### config.mk
export PLATFORM = ihp-sg13g2
export DESIGN_NAME = fir_decim_buffer_flat
export DESIGN_NICKNAME = d
export VERILOG_FILES = /design/src/rtl/fir_decim_buffer_if.sv /design/src/rtl/fir_decim_buffer.sv /design/src/flat_wrapper.sv
export SDC_FILE = /design/constraint.sdc
export NUM_CORES = 1
export LEC_CHECK = 0
export BUFFER_PORTS_ARGS = -buffer_cell sg13g2_buf_2
export CAP_MARGIN = 20
export CORE_ASPECT_RATIO = 0.6
export CORE_MARGIN = 24
export CORE_UTILIZATION = 45
export DETAILED_ROUTE_END_ITERATION = 6
export GPL_TIMING_DRIVEN = 1
export PLACE_DENSITY = 0.6
export SLEW_MARGIN = 0
export SYNTH_ARGS = -nofsm -noshare
export SYNTH_HDL_FRONTEND = slang
export SYNTH_SLANG_ARGS = --single-unit
### constraint.sdc
create_clock -name clk -period 1.6 [get_ports clk]
set_input_delay 0.24 -clock clk [delete_from_list [all_inputs] [get_ports clk]]
set_output_delay 0.24 -clock clk [all_outputs]
set_load 0.005 [all_outputs]
### src/rtl/fir_decim_buffer_if.sv
// Stream interface for fir_decim_buffer: FIR sample input, FWFT output handshake
// and the status/control side (level, sticky overflow, overflow clear).
interface fir_decim_buffer_if #(
    parameter int DATA_W = 32,
    parameter int DEPTH  = 8
);
    logic [DATA_W-1:0]          in_data;
    logic                       in_valid;
    logic [DATA_W-1:0]          out_data;
    logic                       out_valid;
    logic                       out_ready;
    logic [$clog2(DEPTH+1)-1:0] level;
    logic                       overflow;
    logic                       ovf_clr;

    modport master (
        output in_data, in_valid, out_ready, ovf_clr,
        input  out_data, out_valid, level, overflow
    );

    modport slave (
        input  in_data, in_valid, out_ready, ovf_clr,
        output out_data, out_valid, level, overflow
    );
endinterface

### src/rtl/fir_decim_buffer.sv
// Post-FIR stage: drops warm-up samples, decimates, rescales by a right shift
// and buffers the kept samples in an FWFT FIFO with a sticky overflow flag.
module fir_decim_buffer #(
    parameter int DATA_W = 32,
    parameter int DECIM  = 4,
    parameter int WARMUP = 4,
    parameter int SHIFT  = 4,
    parameter int DEPTH  = 8
) (
    input logic                clk,
    input logic                rst,
    fir_decim_buffer_if.slave  bus
);
    localparam int AW = $clog2(DEPTH);
    localparam int LW = $clog2(DEPTH + 1);
    localparam int WW = (WARMUP > 0) ? $clog2(WARMUP + 1) : 1;
    localparam int PW = (DECIM > 1) ? $clog2(DECIM) : 1;
    localparam logic [WW-1:0] WARM_MAX  = WW'(WARMUP);
    localparam logic [PW-1:0] PHASE_MAX = PW'(DECIM - 1);
    localparam logic [LW-1:0] FULL_LVL  = LW'(DEPTH);

    logic [WW-1:0]     warm_cnt_q, warm_cnt_d;
    logic [PW-1:0]     phase_q, phase_d;
    logic [AW-1:0]     wr_ptr_q, wr_ptr_d;
    logic [AW-1:0]     rd_ptr_q, rd_ptr_d;
    logic [LW-1:0]     level_q, level_d;
    logic              overflow_q, overflow_d;
    logic [DATA_W-1:0] mem_q [DEPTH];

    logic              warm_done;
    logic              keep;
    logic              push;
    logic              pop;
    logic              drop;
    logic [DATA_W-1:0] wr_data;

    always_comb begin
        warm_cnt_d = warm_cnt_q;
        phase_d    = phase_q;
        wr_ptr_d   = wr_ptr_q;
        rd_ptr_d   = rd_ptr_q;
        level_d    = level_q;
        wr_data    = bus.in_data >> SHIFT;

        // warm_cnt saturates at WARMUP, so equality marks the end of warm-up
        warm_done = (warm_cnt_q == WARM_MAX);
        if (bus.in_valid && !warm_done) begin
            warm_cnt_d = warm_cnt_q + WW'(1);
        end

        keep = bus.in_valid && warm_done && (phase_q == '0);
        if (bus.in_valid && warm_done) begin
            phase_d = (phase_q == PHASE_MAX) ? '0 : phase_q + PW'(1);
        end

        // a pop on a full FIFO frees the slot the simultaneous push needs
        pop  = (level_q != '0) && bus.out_ready;
        push = keep && ((level_q != FULL_LVL) || pop);
        drop = keep && !push;

        if (push) wr_ptr_d = wr_ptr_q + AW'(1);
        if (pop)  rd_ptr_d = rd_ptr_q + AW'(1);

        case ({push, pop})
            2'b10:   level_d = level_q + LW'(1);
            2'b01:   level_d = level_q - LW'(1);
            default: level_d = level_q;
        endcase

        overflow_d = drop || (overflow_q && !bus.ovf_clr);
    end

    always_ff @(posedge clk) begin
        if (rst) begin
            warm_cnt_q <= '0;
            phase_q    <= '0;
            wr_ptr_q   <= '0;
            rd_ptr_q   <= '0;
            level_q    <= '0;
            overflow_q <= 1'b0;
        end else begin
            warm_cnt_q <= warm_cnt_d;
            phase_q    <= phase_d;
            wr_ptr_q   <= wr_ptr_d;
            rd_ptr_q   <= rd_ptr_d;
            level_q    <= level_d;
            overflow_q <= overflow_d;
        end
    end

    // storage needs no reset; the output is gated to zero whenever empty
    always_ff @(posedge clk) begin
        if (!rst && push) begin
            mem_q[wr_ptr_q] <= wr_data;
        end
    end

    assign bus.out_valid = (level_q != '0);
    assign bus.out_data  = bus.out_valid ? mem_q[rd_ptr_q] : '0;
    assign bus.level     = level_q;
    assign bus.overflow  = overflow_q;
endmodule

### src/flat_wrapper.sv
// flat-port wrapper written by rule: the top's interface ports become plain ports
module fir_decim_buffer_flat 
#(
    parameter int DATA_W = 32,
    parameter int DECIM  = 4,
    parameter int WARMUP = 4,
    parameter int SHIFT  = 4,
    parameter int DEPTH  = 8
)
  (clk, rst, bus_in_data, bus_in_valid, bus_out_ready, bus_ovf_clr, bus_out_data, bus_out_valid, bus_level, bus_overflow);
  fir_decim_buffer_if #(.DATA_W(DATA_W), .DEPTH(DEPTH)) bus_i ();
  input logic clk;
  input logic rst;
  input wire logic [$bits(bus_i.in_data)-1:0] bus_in_data;
  input wire logic [$bits(bus_i.in_valid)-1:0] bus_in_valid;
  input wire logic [$bits(bus_i.out_ready)-1:0] bus_out_ready;
  input wire logic [$bits(bus_i.ovf_clr)-1:0] bus_ovf_clr;
  output wire logic [$bits(bus_i.out_data)-1:0] bus_out_data;
  output wire logic [$bits(bus_i.out_valid)-1:0] bus_out_valid;
  output wire logic [$bits(bus_i.level)-1:0] bus_level;
  output wire logic [$bits(bus_i.overflow)-1:0] bus_overflow;
  assign bus_i.in_data = bus_in_data;
  assign bus_i.in_valid = bus_in_valid;
  assign bus_i.out_ready = bus_out_ready;
  assign bus_i.ovf_clr = bus_ovf_clr;
  assign bus_out_data = bus_i.out_data;
  assign bus_out_valid = bus_i.out_valid;
  assign bus_level = bus_i.level;
  assign bus_overflow = bus_i.overflow;
  fir_decim_buffer #(.DATA_W(DATA_W), .DECIM(DECIM), .WARMUP(WARMUP), .SHIFT(SHIFT), .DEPTH(DEPTH)) u_core (.clk(clk), .rst(rst), .bus(bus_i));
endmodule
### ihp-sg13g2_excerpts/config.mk
# Some lines of ihp-sg13g2/config.mk
# A value set with ?= is a default, which the design's own settings replace.
export DONT_USE_CELLS += \
sg13g2_lgcp_1 \
sg13g2_sighold \
sg13g2_slgcp_1 \
sg13g2_dfrbp_2
export MIN_ROUTING_LAYER    ?= Metal2
export MAX_ROUTING_LAYER    ?= Metal5
### ihp-sg13g2_excerpts/tech.lef
# Some lines of ihp-sg13g2/lef/sg13g2_tech.lef
LAYER Metal1
  TYPE ROUTING ;
  DIRECTION HORIZONTAL ;
  PITCH 0.42 ;
  WIDTH 0.16 ;
END Metal1
LAYER Metal2
  TYPE ROUTING ;
  DIRECTION VERTICAL ;
  PITCH 0.48 ;
  WIDTH 0.20 ;
END Metal2
LAYER Metal3
  TYPE ROUTING ;
  DIRECTION HORIZONTAL ;
  PITCH 0.42 ;
  WIDTH 0.20 ;
END Metal3
LAYER Metal4
  TYPE ROUTING ;
  DIRECTION VERTICAL ;
  PITCH 0.48 ;
  WIDTH 0.20 ;
END Metal4
LAYER Metal5
  TYPE ROUTING ;
  DIRECTION HORIZONTAL ;
  PITCH 0.42 ;
  WIDTH 0.20 ;
END Metal5
# Some lines of ihp-sg13g2/lef/sg13g2_stdcell.lef
SITE CoreSite
  CLASS CORE ;
  SIZE 0.48 BY 3.78 ;
END CoreSite
### ihp-sg13g2_excerpts/setRC.tcl
# Some lines of ihp-sg13g2/setRC.tcl
# Resistance in kohm and capacitance in pF, per um of wire. Final timing uses extracted values instead.
set_layer_rc -layer Metal2 -resistance 2.53519E-03 -capacitance 1.69121E-04
set_layer_rc -layer Metal3 -resistance 1.54329E-03 -capacitance 1.82832E-04
set_layer_rc -layer Metal4 -resistance 6.31424E-04 -capacitance 1.66454E-04
set_layer_rc -layer Metal5 -resistance 6.84051E-04 -capacitance 8.57431E-05
set_wire_rc -signal -resistance 2.07259E-03 -capacitance 1.73072E-04
set_wire_rc -clock -resistance 2.48603E-03 -capacitance 1.44812E-04
### ihp-sg13g2_excerpts/cells.lib
/* Excerpt of the cell library that the flow read, with its values unchanged. Cells: for some kinds
   of gate, the type with the most instances after synthesis of the first run. Some cells of the
   worst setup path after layout of the first run are included. Some of that path's arcs have their
   delay table, with only the index points near the path's slews and loads. Where several tables fit
   an arc's edges, the slowest sets its delay; tables that set no delay on this path are left out.
   Other cells, attributes and tables are omitted. */
/* ihp-sg13g2/lib/sg13g2_stdcell_typ_1p20V_25C.lib */
library (sg13g2_stdcell_typ_1p20V_25C) {
  delay_model : table_lookup;
  capacitive_load_unit (1,pf);
  leakage_power_unit : "1pW";
  time_unit : "1ns";
  voltage_unit : "1V";
  input_threshold_pct_fall : 50;
  input_threshold_pct_rise : 50;
  nom_temperature : 25;
  nom_voltage : 1.2;
  output_threshold_pct_fall : 50;
  output_threshold_pct_rise : 50;
  slew_lower_threshold_pct_fall : 20;
  slew_lower_threshold_pct_rise : 20;
  slew_upper_threshold_pct_fall : 80;
  slew_upper_threshold_pct_rise : 80;
  operating_conditions (sg13g2_stdcell_typ_1p20V_25C) {
    process : 1;
    temperature : 25;
    voltage : 1.2;
  }
  lu_table_template (TIMING_DELAY_7x7ds1) {
    variable_1 : input_net_transition;
    variable_2 : total_output_net_capacitance;
  }
  cell (sg13g2_a21oi_1) {
    area : 9.072;
    pin (Y) {
      direction : "output";
      function : "!((A1*A2)+B1)";
      max_capacitance : 0.3;
      timing () {
        related_pin : "B1";
        timing_sense : negative_unate;
        timing_type : combinational;
        when : "(A1 * !A2)";
        cell_fall (TIMING_DELAY_7x7ds1) {
          index_1 ("0.0186, 0.0966");
          index_2 ("0.001, 0.0234");
          values ( \
            "0.0222611, 0.0743531", \
            "0.0440485, 0.120523" \
          );
        }
      }
    }
    pin (A1) {
      direction : "input";
      capacitance : 0.00301392;
    }
    pin (A2) {
      direction : "input";
      capacitance : 0.00304949;
    }
    pin (B1) {
      direction : "input";
      capacitance : 0.00287829;
    }
  }
  cell (sg13g2_buf_1) {
    area : 7.2576;
    cell_leakage_power : 110.317;
    pin (X) {
      direction : "output";
      function : "A";
      max_capacitance : 0.3;
    }
    pin (A) {
      direction : "input";
      capacitance : 0.00226339;
    }
  }
  cell (sg13g2_buf_2) {
    area : 9.072;
    pin (X) {
      direction : "output";
      function : "A";
      max_capacitance : 0.6;
      timing () {
        related_pin : "A";
        timing_sense : positive_unate;
        timing_type : combinational;
        cell_fall (TIMING_DELAY_7x7ds1) {
          index_1 ("0.0186, 0.0966");
          index_2 ("0.001, 0.0468");
          values ( \
            "0.0610477, 0.122568", \
            "0.0973287, 0.160149" \
          );
        }
      }
    }
    pin (A) {
      direction : "input";
      capacitance : 0.00261926;
    }
  }
  cell (sg13g2_buf_8) {
    area : 23.5872;
    pin (X) {
      direction : "output";
      function : "A";
      max_capacitance : 2.4;
      timing () {
        related_pin : "A";
        timing_sense : positive_unate;
        timing_type : combinational;
        cell_rise (TIMING_DELAY_7x7ds1) {
          index_1 ("0.0966, 0.174");
          index_2 ("0.001, 0.1872");
          values ( \
            "0.0936785, 0.167695", \
            "0.118276, 0.194256" \
          );
        }
      }
    }
    pin (A) {
      direction : "input";
      capacitance : 0.00856578;
    }
  }
  cell (sg13g2_dfrbpq_1) {
    area : 48.9888;
    cell_leakage_power : 510.516;
    pin (Q) {
      direction : "output";
      function : "IQ";
      max_capacitance : 0.3;
    }
    pin (CLK) {
      direction : "input";
      capacitance : 0.00276968;
    }
    pin (D) {
      direction : "input";
      capacitance : 0.00141962;
    }
    pin (RESET_B) {
      direction : "input";
      capacitance : 0.00508666;
    }
    ff (IQ,IQN) {
      clear : "RESET_B'";
      clocked_on : "CLK";
      next_state : "D";
    }
  }
  cell (sg13g2_dfrbpq_2) {
    area : 50.8032;
    pin (Q) {
      direction : "output";
      function : "IQ";
      max_capacitance : 0.6;
      timing () {
        related_pin : "CLK";
        timing_sense : non_unate;
        timing_type : rising_edge;
        cell_fall (TIMING_DELAY_7x7ds1) {
          index_1 ("0.0186, 0.0966, 0.174");
          index_2 ("0.001, 0.0468");
          values ( \
            "0.166796, 0.229169", \
            "0.204373, 0.266674", \
            "0.229688, 0.291984" \
          );
        }
      }
    }
    pin (CLK) {
      direction : "input";
      capacitance : 0.00277906;
    }
    pin (D) {
      direction : "input";
      capacitance : 0.00142328;
    }
    pin (RESET_B) {
      direction : "input";
      capacitance : 0.00513072;
    }
    ff (IQ,IQN) {
      clear : "RESET_B'";
      clocked_on : "CLK";
      next_state : "D";
    }
  }
  cell (sg13g2_mux2_1) {
    area : 18.144;
    cell_leakage_power : 246.339;
    pin (X) {
      direction : "output";
      function : "(!S*A0)+(S*A1)";
      max_capacitance : 0.3;
    }
    pin (A0) {
      direction : "input";
      capacitance : 0.00278055;
    }
    pin (A1) {
      direction : "input";
      capacitance : 0.00288461;
    }
    pin (S) {
      direction : "input";
      capacitance : 0.00505031;
    }
  }
  cell (sg13g2_nor2b_2) {
    area : 12.7008;
    pin (Y) {
      direction : "output";
      function : "!(A+!B_N)";
      max_capacitance : 0.6;
      timing () {
        related_pin : "B_N";
        timing_sense : positive_unate;
        timing_type : combinational;
        cell_rise (TIMING_DELAY_7x7ds1) {
          index_1 ("0.0966, 0.174");
          index_2 ("0.001, 0.0468");
          values ( \
            "0.116584, 0.252127", \
            "0.14183, 0.278166" \
          );
        }
      }
    }
    pin (A) {
      direction : "input";
      capacitance : 0.00567165;
    }
    pin (B_N) {
      direction : "input";
      capacitance : 0.00268047;
    }
  }
  cell (sg13g2_nor3_2) {
    area : 16.3296;
    pin (Y) {
      direction : "output";
      function : "!(A+B+C)";
      max_capacitance : 0.6;
      timing () {
        related_pin : "A";
        timing_sense : negative_unate;
        timing_type : combinational;
        cell_rise (TIMING_DELAY_7x7ds1) {
          index_1 ("0.0186, 0.0966");
          index_2 ("0.001, 0.0468, 0.078");
          values ( \
            "0.0698204, 0.274513, 0.411829", \
            "0.0948904, 0.301871, 0.439684" \
          );
        }
      }
    }
    pin (A) {
      direction : "input";
      capacitance : 0.00575969;
    }
    pin (B) {
      direction : "input";
      capacitance : 0.0057518;
    }
    pin (C) {
      direction : "input";
      capacitance : 0.00557185;
    }
  }
}
# Use of the excerpt's cells after synthesis of the first run
[synth_cell_usage]
columns = ["cell", "n", "total_area_um2"]
rows = [
  ["dfrbpq_1", 243, 11904.3],
  ["mux2_1", 225, 4082.4],
  ["buf_1", 55, 399.2],
  ["a21oi_1", 32, 290.3],
  ["buf_2", 9, 81.6],
  ["buf_8", 4, 94.3],
  ["nor2b_2", 2, 25.4],
  ["types not in the excerpt (22)", 212, 3902.7],
  ["all cells", 782, 20780.2],
]

# Slew, load and delay along the final worst setup path of the first run
# With extracted wires. A load is pins plus wire; the timer also models wire resistance, so a delay can differ from the table's value at that load.
[layout_path_start]
path_kind = "register -> output"
launch_clk_at_ns = 0.2885
[layout_arcs]
columns = ["cell", "pins", "edge_in_out", "input_wire_delay_ns", "input_transition_ns", "output_load_pF", "cell_delay_ns", "t_out_ns"]
rows = [
  ["dfrbpq_2", "CLK -> Q", "rise -> fall", 0.0000, 0.0233, 0.0374, 0.2183, 0.5068],
  ["nor3_2", "A -> Y", "fall -> rise", 0.0006, 0.0699, 0.0104, 0.1284, 0.6357],
  ["nor2b_2", "B_N -> Y", "rise -> rise", 0.0001, 0.1031, 0.0285, 0.1998, 0.8356],
  ["buf_8", "A -> X", "rise -> rise", 0.0006, 0.1369, 0.0606, 0.1297, 0.9658],
  ["buf_4", "A -> X", "rise -> rise", 0.0027, 0.0464, 0.0416, 0.1187, 1.0872],
  ["a21oi_1", "B1 -> Y", "rise -> fall", 0.0010, 0.0568, 0.0131, 0.0675, 1.1556],
  ["buf_2", "A -> X", "fall -> fall", 0.0003, 0.0944, 0.0089, 0.1071, 1.2630],
]
[layout_path_end]
arrival_time_ns = 1.2632
required_ns = 1.3600
setup_slack_ns = 0.0968

==> flow_summary.ini, run 1 <==
[timing]
skew_ns = 0.007863
fin_crit_sh = 0.9395
fin_crit_ns = 1.503
max_freq_mhz = 665.2
finalHoldViolCount = 0
slew_headroom = 0.9054
setup-violations-final = 0
rsz0062_at_grt = true
slew_violations = 0
drv_fanout = 0
tightest_slew_ns = 0.2373
fin_hold_ws_ns = 0.1423

[global_route]
grt_pass1_vias = 7160
grt_pass1_wl_um = 51770
overflow = 0
track_usage = 0.06458
antenna_found_initial = 0
grt_max_degree = 9

[min_path]
hp-class = primary input to flop

[synthesis]
syn-cell-area_um2 = 20780
synthCells = 782
ys_types = 29
postSynthAreaPerCell_um2 = 26.57
yosysSeqAreaShare = 0.5729
yosysWarnings = 1
synth-seq-cells = 243

[route]
drtIter0Drc = 213
ant_nets = 0
firstDrtPassIters = 4
wl_per_cell_um = 30.13
finalWirelength_um = 34230
post-route-drc-count = 0
via_count = 6379
routed_via_density = 5.615

[clock_tree]
cts_max_level = 3
cts_root_buf = buf_8
cts.sinks = 243
path_clk_slew_ns = 0.02
cts_tree = built
cts_buffers = 40
clk_latency_ns = 0.29
cts.path.max_buffers = 3

[critical_path]
worst-r2r-setup-slack_ns = 0.14
crit_path_end = bus_out_data[19]
reg2reg_from = u_core.warm_cnt_q[2]$_SDFFE_PP0P_
critPathKind = flop to primary output
r2r_end = u_core.mem_q[6][17]$_DFFE_PP_
arrival_ns = 1.26
reg2regPathDepth = 7
cp_max_fo = 8
critPathLaunch = u_core.bus.level[1]$_SDFFE_PP0P_
crit_required_ns = 1.36
startpoint_type = flop
crit_path_end_kind = primary output

[outcome]
status = completed

[cells_and_area]
drive_above_1_share = 0.1558
stdcell_count = 1136
num_antenna_cells = 0
area_growth_pct = 19.80
finalNetCount = 1173

[power_and_ir_drop]
p_per_area_nw_per_um2 = 601.4
peakVddDrop_mv = 26.96
p_leak_uw = 1.428

[die]
row_count = 43
initial_core_util = 0.4616
die_h_um = 214.5
io-pin-count = 75
die_w_um = 325.4
coreArea_um2 = 45020
die_area_um2 = 69790
taps = 0

[job]
drv_cap = 0

[placed_design]
port-buffer-count = 66
dp.cells = 1090
gp_congestion = 0.4868
hpwlAfterDp_um = 24820
-- logic make-up after synthesis --
family,count (synthesis),synth area share
DFF,243,0.5729
xor gates and xnor gates,14,0.009779
buffers and inverters,91,0.05387
other,2,0.0006985
AOI/OAI and AO/OA,36,0.01606
muxes,281,0.2991
and+or+nand+nor,115,0.04759
-- worst max-delay path, cell delays in order, from the launching register on --
cell      delay, ns
dfrbpq_2       0.22
nor3_2         0.13
nor2b_2        0.20
buf_8          0.13
buf_4          0.12
a21oi_1        0.07
buf_2          0.11
-- cell type report --
type | count | area [um^2]
Fill cell | 2247 | 20120
Clock buffer | 42 | 1709
Multi-Input combinational cell | 446 | 7753
Tie cell | 247 | 1793
Inverter | 4 | 21.77
Sequential cell | 243 | 11910
Timing Repair Buffer | 154 | 1706
-- cells in the mapped netlist --
master	instances	area, um^2
nor3_1	5	45.36
xnor2_1	7	101.6
tiehi	1	7.258
nand2_1	35	254.0
nor2b_1	5	45.36
mux4_1	56	2134
nand3_1	7	63.50
buf_1	55	399.2
inv_1	4	21.77
and2_1	2	18.14
a21o_1	1	12.70
tielo	1	7.258
buf_8	4	94.35
buf_2	9	81.65
a21oi_1	32	290.3
buf_16	8	362.9
and3_1	2	25.40
o21ai_1	1	9.072
nor2b_2	2	25.40
nor4_2	1	21.77
mux2_1	225	4082
nand2b_1	32	290.3
dfrbpq_1	243	11900
nand4_1	6	65.32
nor2_1	17	123.4
a22oi_1	2	21.70
buf_4	11	159.7
nor2_2	1	10.89
xor2_1	7	101.6
-- per-stage QoR --
| step | cell area, um^2 | total power, uW | TNS [ns] | setup WS, ns | util |
|---|---|---|---|---|---|
| 2_1_floorplan | 22560 | 9315 | 0 | 0.3380 | - |
| 3_3_place_gp | 23010 | 9730 | 0 | 0.07827 | 0.5112 |
| 3_5_place_dp | 23010 | 9725 | 0 | 0.03151 | 0.5112 |
| 4_1_cts | 24790 | 14980 | 0 | 0.005632 | 0.5506 |
| 5_1_grt | 24900 | 15380 | -0.08210 | -0.03853 | 0.5530 |
| 6_report | 24900 | 14970 | 0 | 0.09680 | 0.5530 |
-- power by group --
| part | total (uW) | switching, uW | internal (uW) |
|---|---|---|---|
| Combinational | 1300 | 621 | 675 |
| Clock | 5210 | 1810 | 3400 |
| Sequential | 8460 | 80.4 | 8380 |
| Total | 15000 | 2510 | 12500 |
-- flip-flops by register name, indices dropped and copies added, names as in the netlist, named ones only --
| signal | count |
|---|---|
| u_core.phase_q | 2 |
| u_core.bus.level | 4 |
| u_core.mem_q | 224 |
| u_core.rd_ptr_q | 3 |
| u_core.wr_ptr_q | 3 |
| u_core.bus.overflow | 1 |
| u_core.warm_cnt_q | 3 |
-- layer usage --
| metal | GRT usage | vias to the layer above | routed length (um) | part of all wire |
|---|---|---|---|---|
| Metal4 | 0 | 2 | 200 | 0.0058 |
| Metal2 | 0.1357 | 2857 | 16430 | 0.48 |
| Metal3 | 0.1233 | 26 | 17600 | 0.51 |
| Metal5 | 0 | - | 0 | 0 |
| Metal1 | - | 3494 | - | - |
-- layout by cell type (no fill, tap or decap), drive strengths merged, types with 4 or more instances in the layout --
master / count
tielo: 4
buf: 196
nand3: 7
tiehi: 243
mux4: 56
nand4: 6
nand2: 35
nor3: 5
nor2: 18
nor2b: 7
dfrbpq: 243
xor2: 7
inv: 4
nand2b: 32
a21oi: 32
mux2: 225
xnor2: 7
-- how the worst min path moves through the flow --
stage               cells past startpoint                           endpoint                     startpoint  slack, ns
finish                                  2     u_core.phase_q[0]$_SDFFE_PP0P_                            rst       0.14
global route                            2     u_core.phase_q[0]$_SDFFE_PP0P_                            rst       0.12
CTS                                     2  u_core.warm_cnt_q[2]$_SDFFE_PP0P_                            rst       0.12
detailed placement                      1      u_core.mem_q[2][21]$_DFFE_PP_  u_core.mem_q[2][21]$_DFFE_PP_       0.31
global placement                        1       u_core.mem_q[6][6]$_DFFE_PP_   u_core.mem_q[6][6]$_DFFE_PP_       0.31
floorplan                               1      u_core.mem_q[6][10]$_DFFE_PP_  u_core.mem_q[6][10]$_DFFE_PP_       0.30
-- repair_timing --
item / 4_1_cts / 5_1_grt
endpoints found under the setup margin: 26 / 46
pin swaps: 0 / 0
hold buffers: 0 / 0
setup buffers: 0 / 5
resized for setup: 14 / 13
Note: power is estimated with default switching activity, not from simulation.
==> run 2, diff against run 1 <==
HOLD_SLACK_MARGIN = 0.05   (was unset)
REMOVE_ABC_BUFFERS = 1   (was unset)
==> flow_summary.ini, run 2 (synthesized netlist as in run 1, its figures left out) <==
[outcome]
status = completed

[cells_and_area]
largest_reg_flops = 224
drive_above_1_share = 0.1621
area_growth_pct = 20.39
num_antenna_cells = 0
top_register = u_core.mem_q
finalNetCount = 1172
layout_commonest_cell = tiehi
final_cell_mix = tiehi, dfrbpq_1, mux2_1
stdcell_count = 1135
utilization = 0.5557

[placed_design]
dp.cells = 1088
port-buffer-count = 66
gp_congestion = 0.4816
pre_cts_slack_ns = 0.06752
hpwlAfterDp_um = 25140

[critical_path]
critPathKind = flop to primary output
crit_path_end_kind = primary output
crit_required_ns = 1.36
worst-r2r-setup-slack_ns = 0.16
startpoint_type = flop
r2r_end = u_core.mem_q[7][20]$_DFFE_PP_
reg2reg_from = u_core.bus.level[2]$_SDFFE_PP0P_
reg2regPathDepth = 8
arrival_ns = 1.22
cp_max_fo = 8

[power_and_ir_drop]
switching_share = 0.1667
peakVddDrop_mv = 13.66
p_total_uw = 14950
power.switching_uw = 2493
p_leak_uw = 1.421
sequentialPowerShare = 0.566
power_frac_comb = 0.088
clkPwrFrac = 0.346
p_per_area_nw_per_um2 = 597.6
p_int_uw = 12460

[die]
taps = 0
die_w_um = 325.4
io-pin-count = 75
coreArea_um2 = 45020
die_area_um2 = 69790
row_count = 43
initial_core_util = 0.4616
die_h_um = 214.5

[global_route]
grt_max_degree = 9
grt_use_metal4 = 0
top_usage_layer = Metal2
grt_pass1_wl_um = 52080
grt_pass1_vias = 7124
use_metal2 = 0.1407
overflow = 0
track_usage = 0.06478
grt_use_metal3 = 0.1202
antenna_found_initial = 0

[route]
post-route-drc-count = 0
via_count = 6356
wl_per_cell_um = 30.29
routed_via_density = 5.600
ant_nets = 0
finalWirelength_um = 34380
firstDrtPassIters = 4
drtIter0Drc = 170

[clock_tree]
cts.path.max_buffers = 3
cts_buffers = 40
cts.sinks = 243
cts_tree = built
cts_max_level = 3
cts_root_buf = buf_8
clk_latency_ns = 0.30
cts.hold.buffers_added = 0
path_clk_slew_ns = 0.03

[timing]
slew_violations = 0
fin_crit_sh = 0.9134
finalHoldViolCount = 0
max_freq_mhz = 684.2
slew_headroom = 0.9183
tightest_slew_ns = 0.2048
fin_crit_ns = 1.461
skew_ns = 0.007786
rsz0062_at_grt = false
drv_fanout = 0
tns_ns = 0
setup_ws_ns = 0.1385
setup-violations-final = 0

[min_path]
hp-class = primary input to flop
min_path_cells = 2
hold_end = u_core.wr_ptr_q[1]$_SDFFE_PP0P_
min_from = rst

[job]
drv_cap = 0
-- run 2: cell count changes in the layout (fill, tap and decap cells not counted), sizes merged --
cell  previous run  this run
buf            196       195
-- run 2: power groups by stage --
stage          Sequential, uW  Combinational [uW]  Clock, uW
6_report                 8460                1320       5170
2_1_floorplan            8610                 742          0
5_1_grt                  8470                1440       5460
4_1_cts                  8470                1300       5260
3_5_place_dp             8530                1270          0
3_3_place_gp             8530                1260          0
-- run 2: through the flow --
stage / area (um^2) / hold slack (ns)
2_1_floorplan: 21460 / 0.2927
6_report: 25020 / 0.1418
4_1_cts: 24870 / 0.1095
5_1_grt: 25020 / 0.1146
3_5_place_dp: 23070 / 0.3094
3_3_place_gp: 23070 / 0.3087
-- run 2: cell type report --
cell class | instances | area [um^2]
repair buffers | 153 | 1805
multi-input cells | 446 | 7775
inverters | 4 | 21.77
flip-flops and latches | 243 | 11910
clock buffers | 42 | 1709
tie cells | 247 | 1793
fillers | 2276 | 20000
-- run 2: timing repair --
item                       in CTS  in global routing
setup endpoints to repair      28                 28
setup buffers                   0                  5
resized for setup              17                 14
pin swaps                       0                  2
-- run 2: worst max-delay path by stage --
| stage | start | to | slack [ns] | depth (start not counted) |
|---|---|---|---|---|
| 3_5_place_dp | bus_in_valid | u_core.mem_q[2][15]$_DFFE_PP_ | 0.07 | 8 |
| 4_1_cts | flop | bus_out_data[14] | 0.002 | 6 |
| 5_1_grt | flop | bus_out_data[12] | 0.005 | 6 |
| 2_1_floorplan | flop | bus_out_data[0] | -0.98 | 3 |
| 3_3_place_gp | bus_in_valid | u_core.mem_q[6][20]$_DFFE_PP_ | 0.09 | 8 |
| 6_report | flop | bus_out_data[13] | 0.14 | 6 |
-- run 2: per-layer routing --
| metal | share of wire | routed length (um) |
|---|---|---|
| Metal4 | 0.0079 | 271 |
| Metal3 | 0.50 | 17270 |
| Metal2 | 0.49 | 16830 |
| Metal5 | 0.00020 | 7 |
-- run 2: worst max-delay path, stage by stage (launching register included) --
cell,delay [ns]
dfrbpq_2,0.23
buf_4,0.14
buf_8,0.11
mux4_1,0.23
nand2_1,0.06
a21oi_1,0.07
buf_2,0.09
==> run 3, diff against run 2 <==
CTS_BUF_LIST = sg13g2_buf_8   (was unset)
SKIP_LAST_GASP = 1   (was unset)
==> flow_summary.ini, run 3 (synthesized netlist as in run 1, its figures left out) <==
[min_path]
hp-class = primary input to flop
min_from = rst

[critical_path]
crit_required_ns = 1.36
arrival_ns = 1.27
crit_path_end_kind = primary output
cp_max_fo = 8
reg2reg_from = u_core.bus.level[2]$_SDFFE_PP0P_
critPathKind = flop to primary output
startpoint_type = flop

[timing]
tns_ns = 0
rsz0062_at_grt = true
fin_crit_sh = 0.9466
max_freq_mhz = 660.2
setup-violations-final = 0
setup_ws_ns = 0.08537
tightest_slew_ns = 0.2044
drv_fanout = 0
slew_headroom = 0.9185
slew_violations = 0
finalHoldViolCount = 0
skew_ns = 0.007345
fin_crit_ns = 1.515

[global_route]
antenna_found_initial = 0
grt_pass1_wl_um = 52060
overflow = 0
grt_pass1_vias = 7112
track_usage = 0.06470
grt_max_degree = 9

[cells_and_area]
drive_above_1_share = 0.1562
num_antenna_cells = 0
layout_commonest_cell = tiehi
largest_reg_flops = 224
area_growth_pct = 16.39
top_register = u_core.mem_q
stdcell_count = 1133
final_cell_mix = tiehi, dfrbpq_1, mux2_1
finalNetCount = 1170
final_area_um2 = 24190

[clock_tree]
cts.sinks = 243
cts_tree = built
clk_latency_ns = 0.28
cts.path.max_buffers = 3
cts_buffers = 40
path_clk_slew_ns = 0.03
cts_max_level = 3
cts_root_buf = buf_8

[route]
post-route-drc-count = 0
via_count = 6356
drtIter0Drc = 195
finalWirelength_um = 34210
ant_nets = 0
routed_via_density = 5.610
firstDrtPassIters = 4
wl_per_cell_um = 30.20

[die]
io-pin-count = 75
row_count = 43
initial_core_util = 0.4616
taps = 0
coreArea_um2 = 45020
die_h_um = 214.5
die_area_um2 = 69790
die_w_um = 325.4

[placed_design]
gp_congestion = 0.4816
port-buffer-count = 66
dp.cells = 1088
hpwlAfterDp_um = 25140
placed_area_um2 = 23070
pre_cts_slack_ns = 0.06752

[power_and_ir_drop]
p_leak_uw = 1.448
peakVddDrop_mv = 14.78
p_per_area_nw_per_um2 = 543.2

[outcome]
status = completed

[job]
drv_cap = 0
-- run 3: cell count changes in the layout (fill, tap and decap cells not counted), sizes merged --
cell | previous run | this run
inv | 4 | 5
buf | 195 | 192
-- run 3: what timing repair did --
item | 4_1_cts | 5_1_grt
hold buffers | 0 | 0
cloned | 0 | 0
setup buffers | 0 | 3
resized for setup | 12 | 10
pin swaps | 0 | 2
setup endpoints to repair | 27 | 29
-- run 3: critical path, cell delays in order, from the launching register on --
cell and delay [ns]:
dfrbpq_2 0.24, buf_8 0.11, buf_4 0.16, mux4_1 0.26, nand2_1 0.05, a21oi_1 0.09, buf_2 0.10
-- run 3: worst paths after layout --
kind	to	slack, ns	cells past startpoint
worst max register to register	u_core.mem_q[7][20]$_DFFE_PP_	0.15	8
worst min-delay path	u_core.wr_ptr_q[1]$_SDFFE_PP0P_	0.16	2
worst max-delay path	bus_out_data[21]	0.09	6
worst min register to register	u_core.mem_q[0][4]$_DFFE_PP_	0.32	1
-- run 3: area by class of cell --
class | count | area (um^2)
fillers | 2332 | 20830
flip-flops and latches | 243 | 11910
multi-input cells | 446 | 7753
tie cells | 247 | 1793
repair buffers | 151 | 1729
clock buffers | 41 | 967.1
inverters | 4 | 21.77
clock inverters | 1 | 10.89
-- run 3: stage by stage --
stage               hold slack [ns]  utilization  total power [uW]
finish                       0.1589       0.5373             13140
global route                 0.1343       0.5373             13560
CTS                          0.1306       0.5354             13220
detailed placement           0.3094       0.5126              9795
global placement             0.3087       0.5126              9792
floorplan                    0.2927            -              9348
-- run 3: report_power, final --
group          total [uW]  switching [uW]  internal [uW]
clock network        3400            1510           1900
registers            8450            85.6           8370
logic                1280             625            657
-- run 3: layer usage --
layer,GRT usage,vias up,wire (um)
Metal1,-,3499,-
Metal2,0.1401,2816,16720
Metal3,0.1203,41,17270
Metal4,0,0,215
Metal5,0,-,0
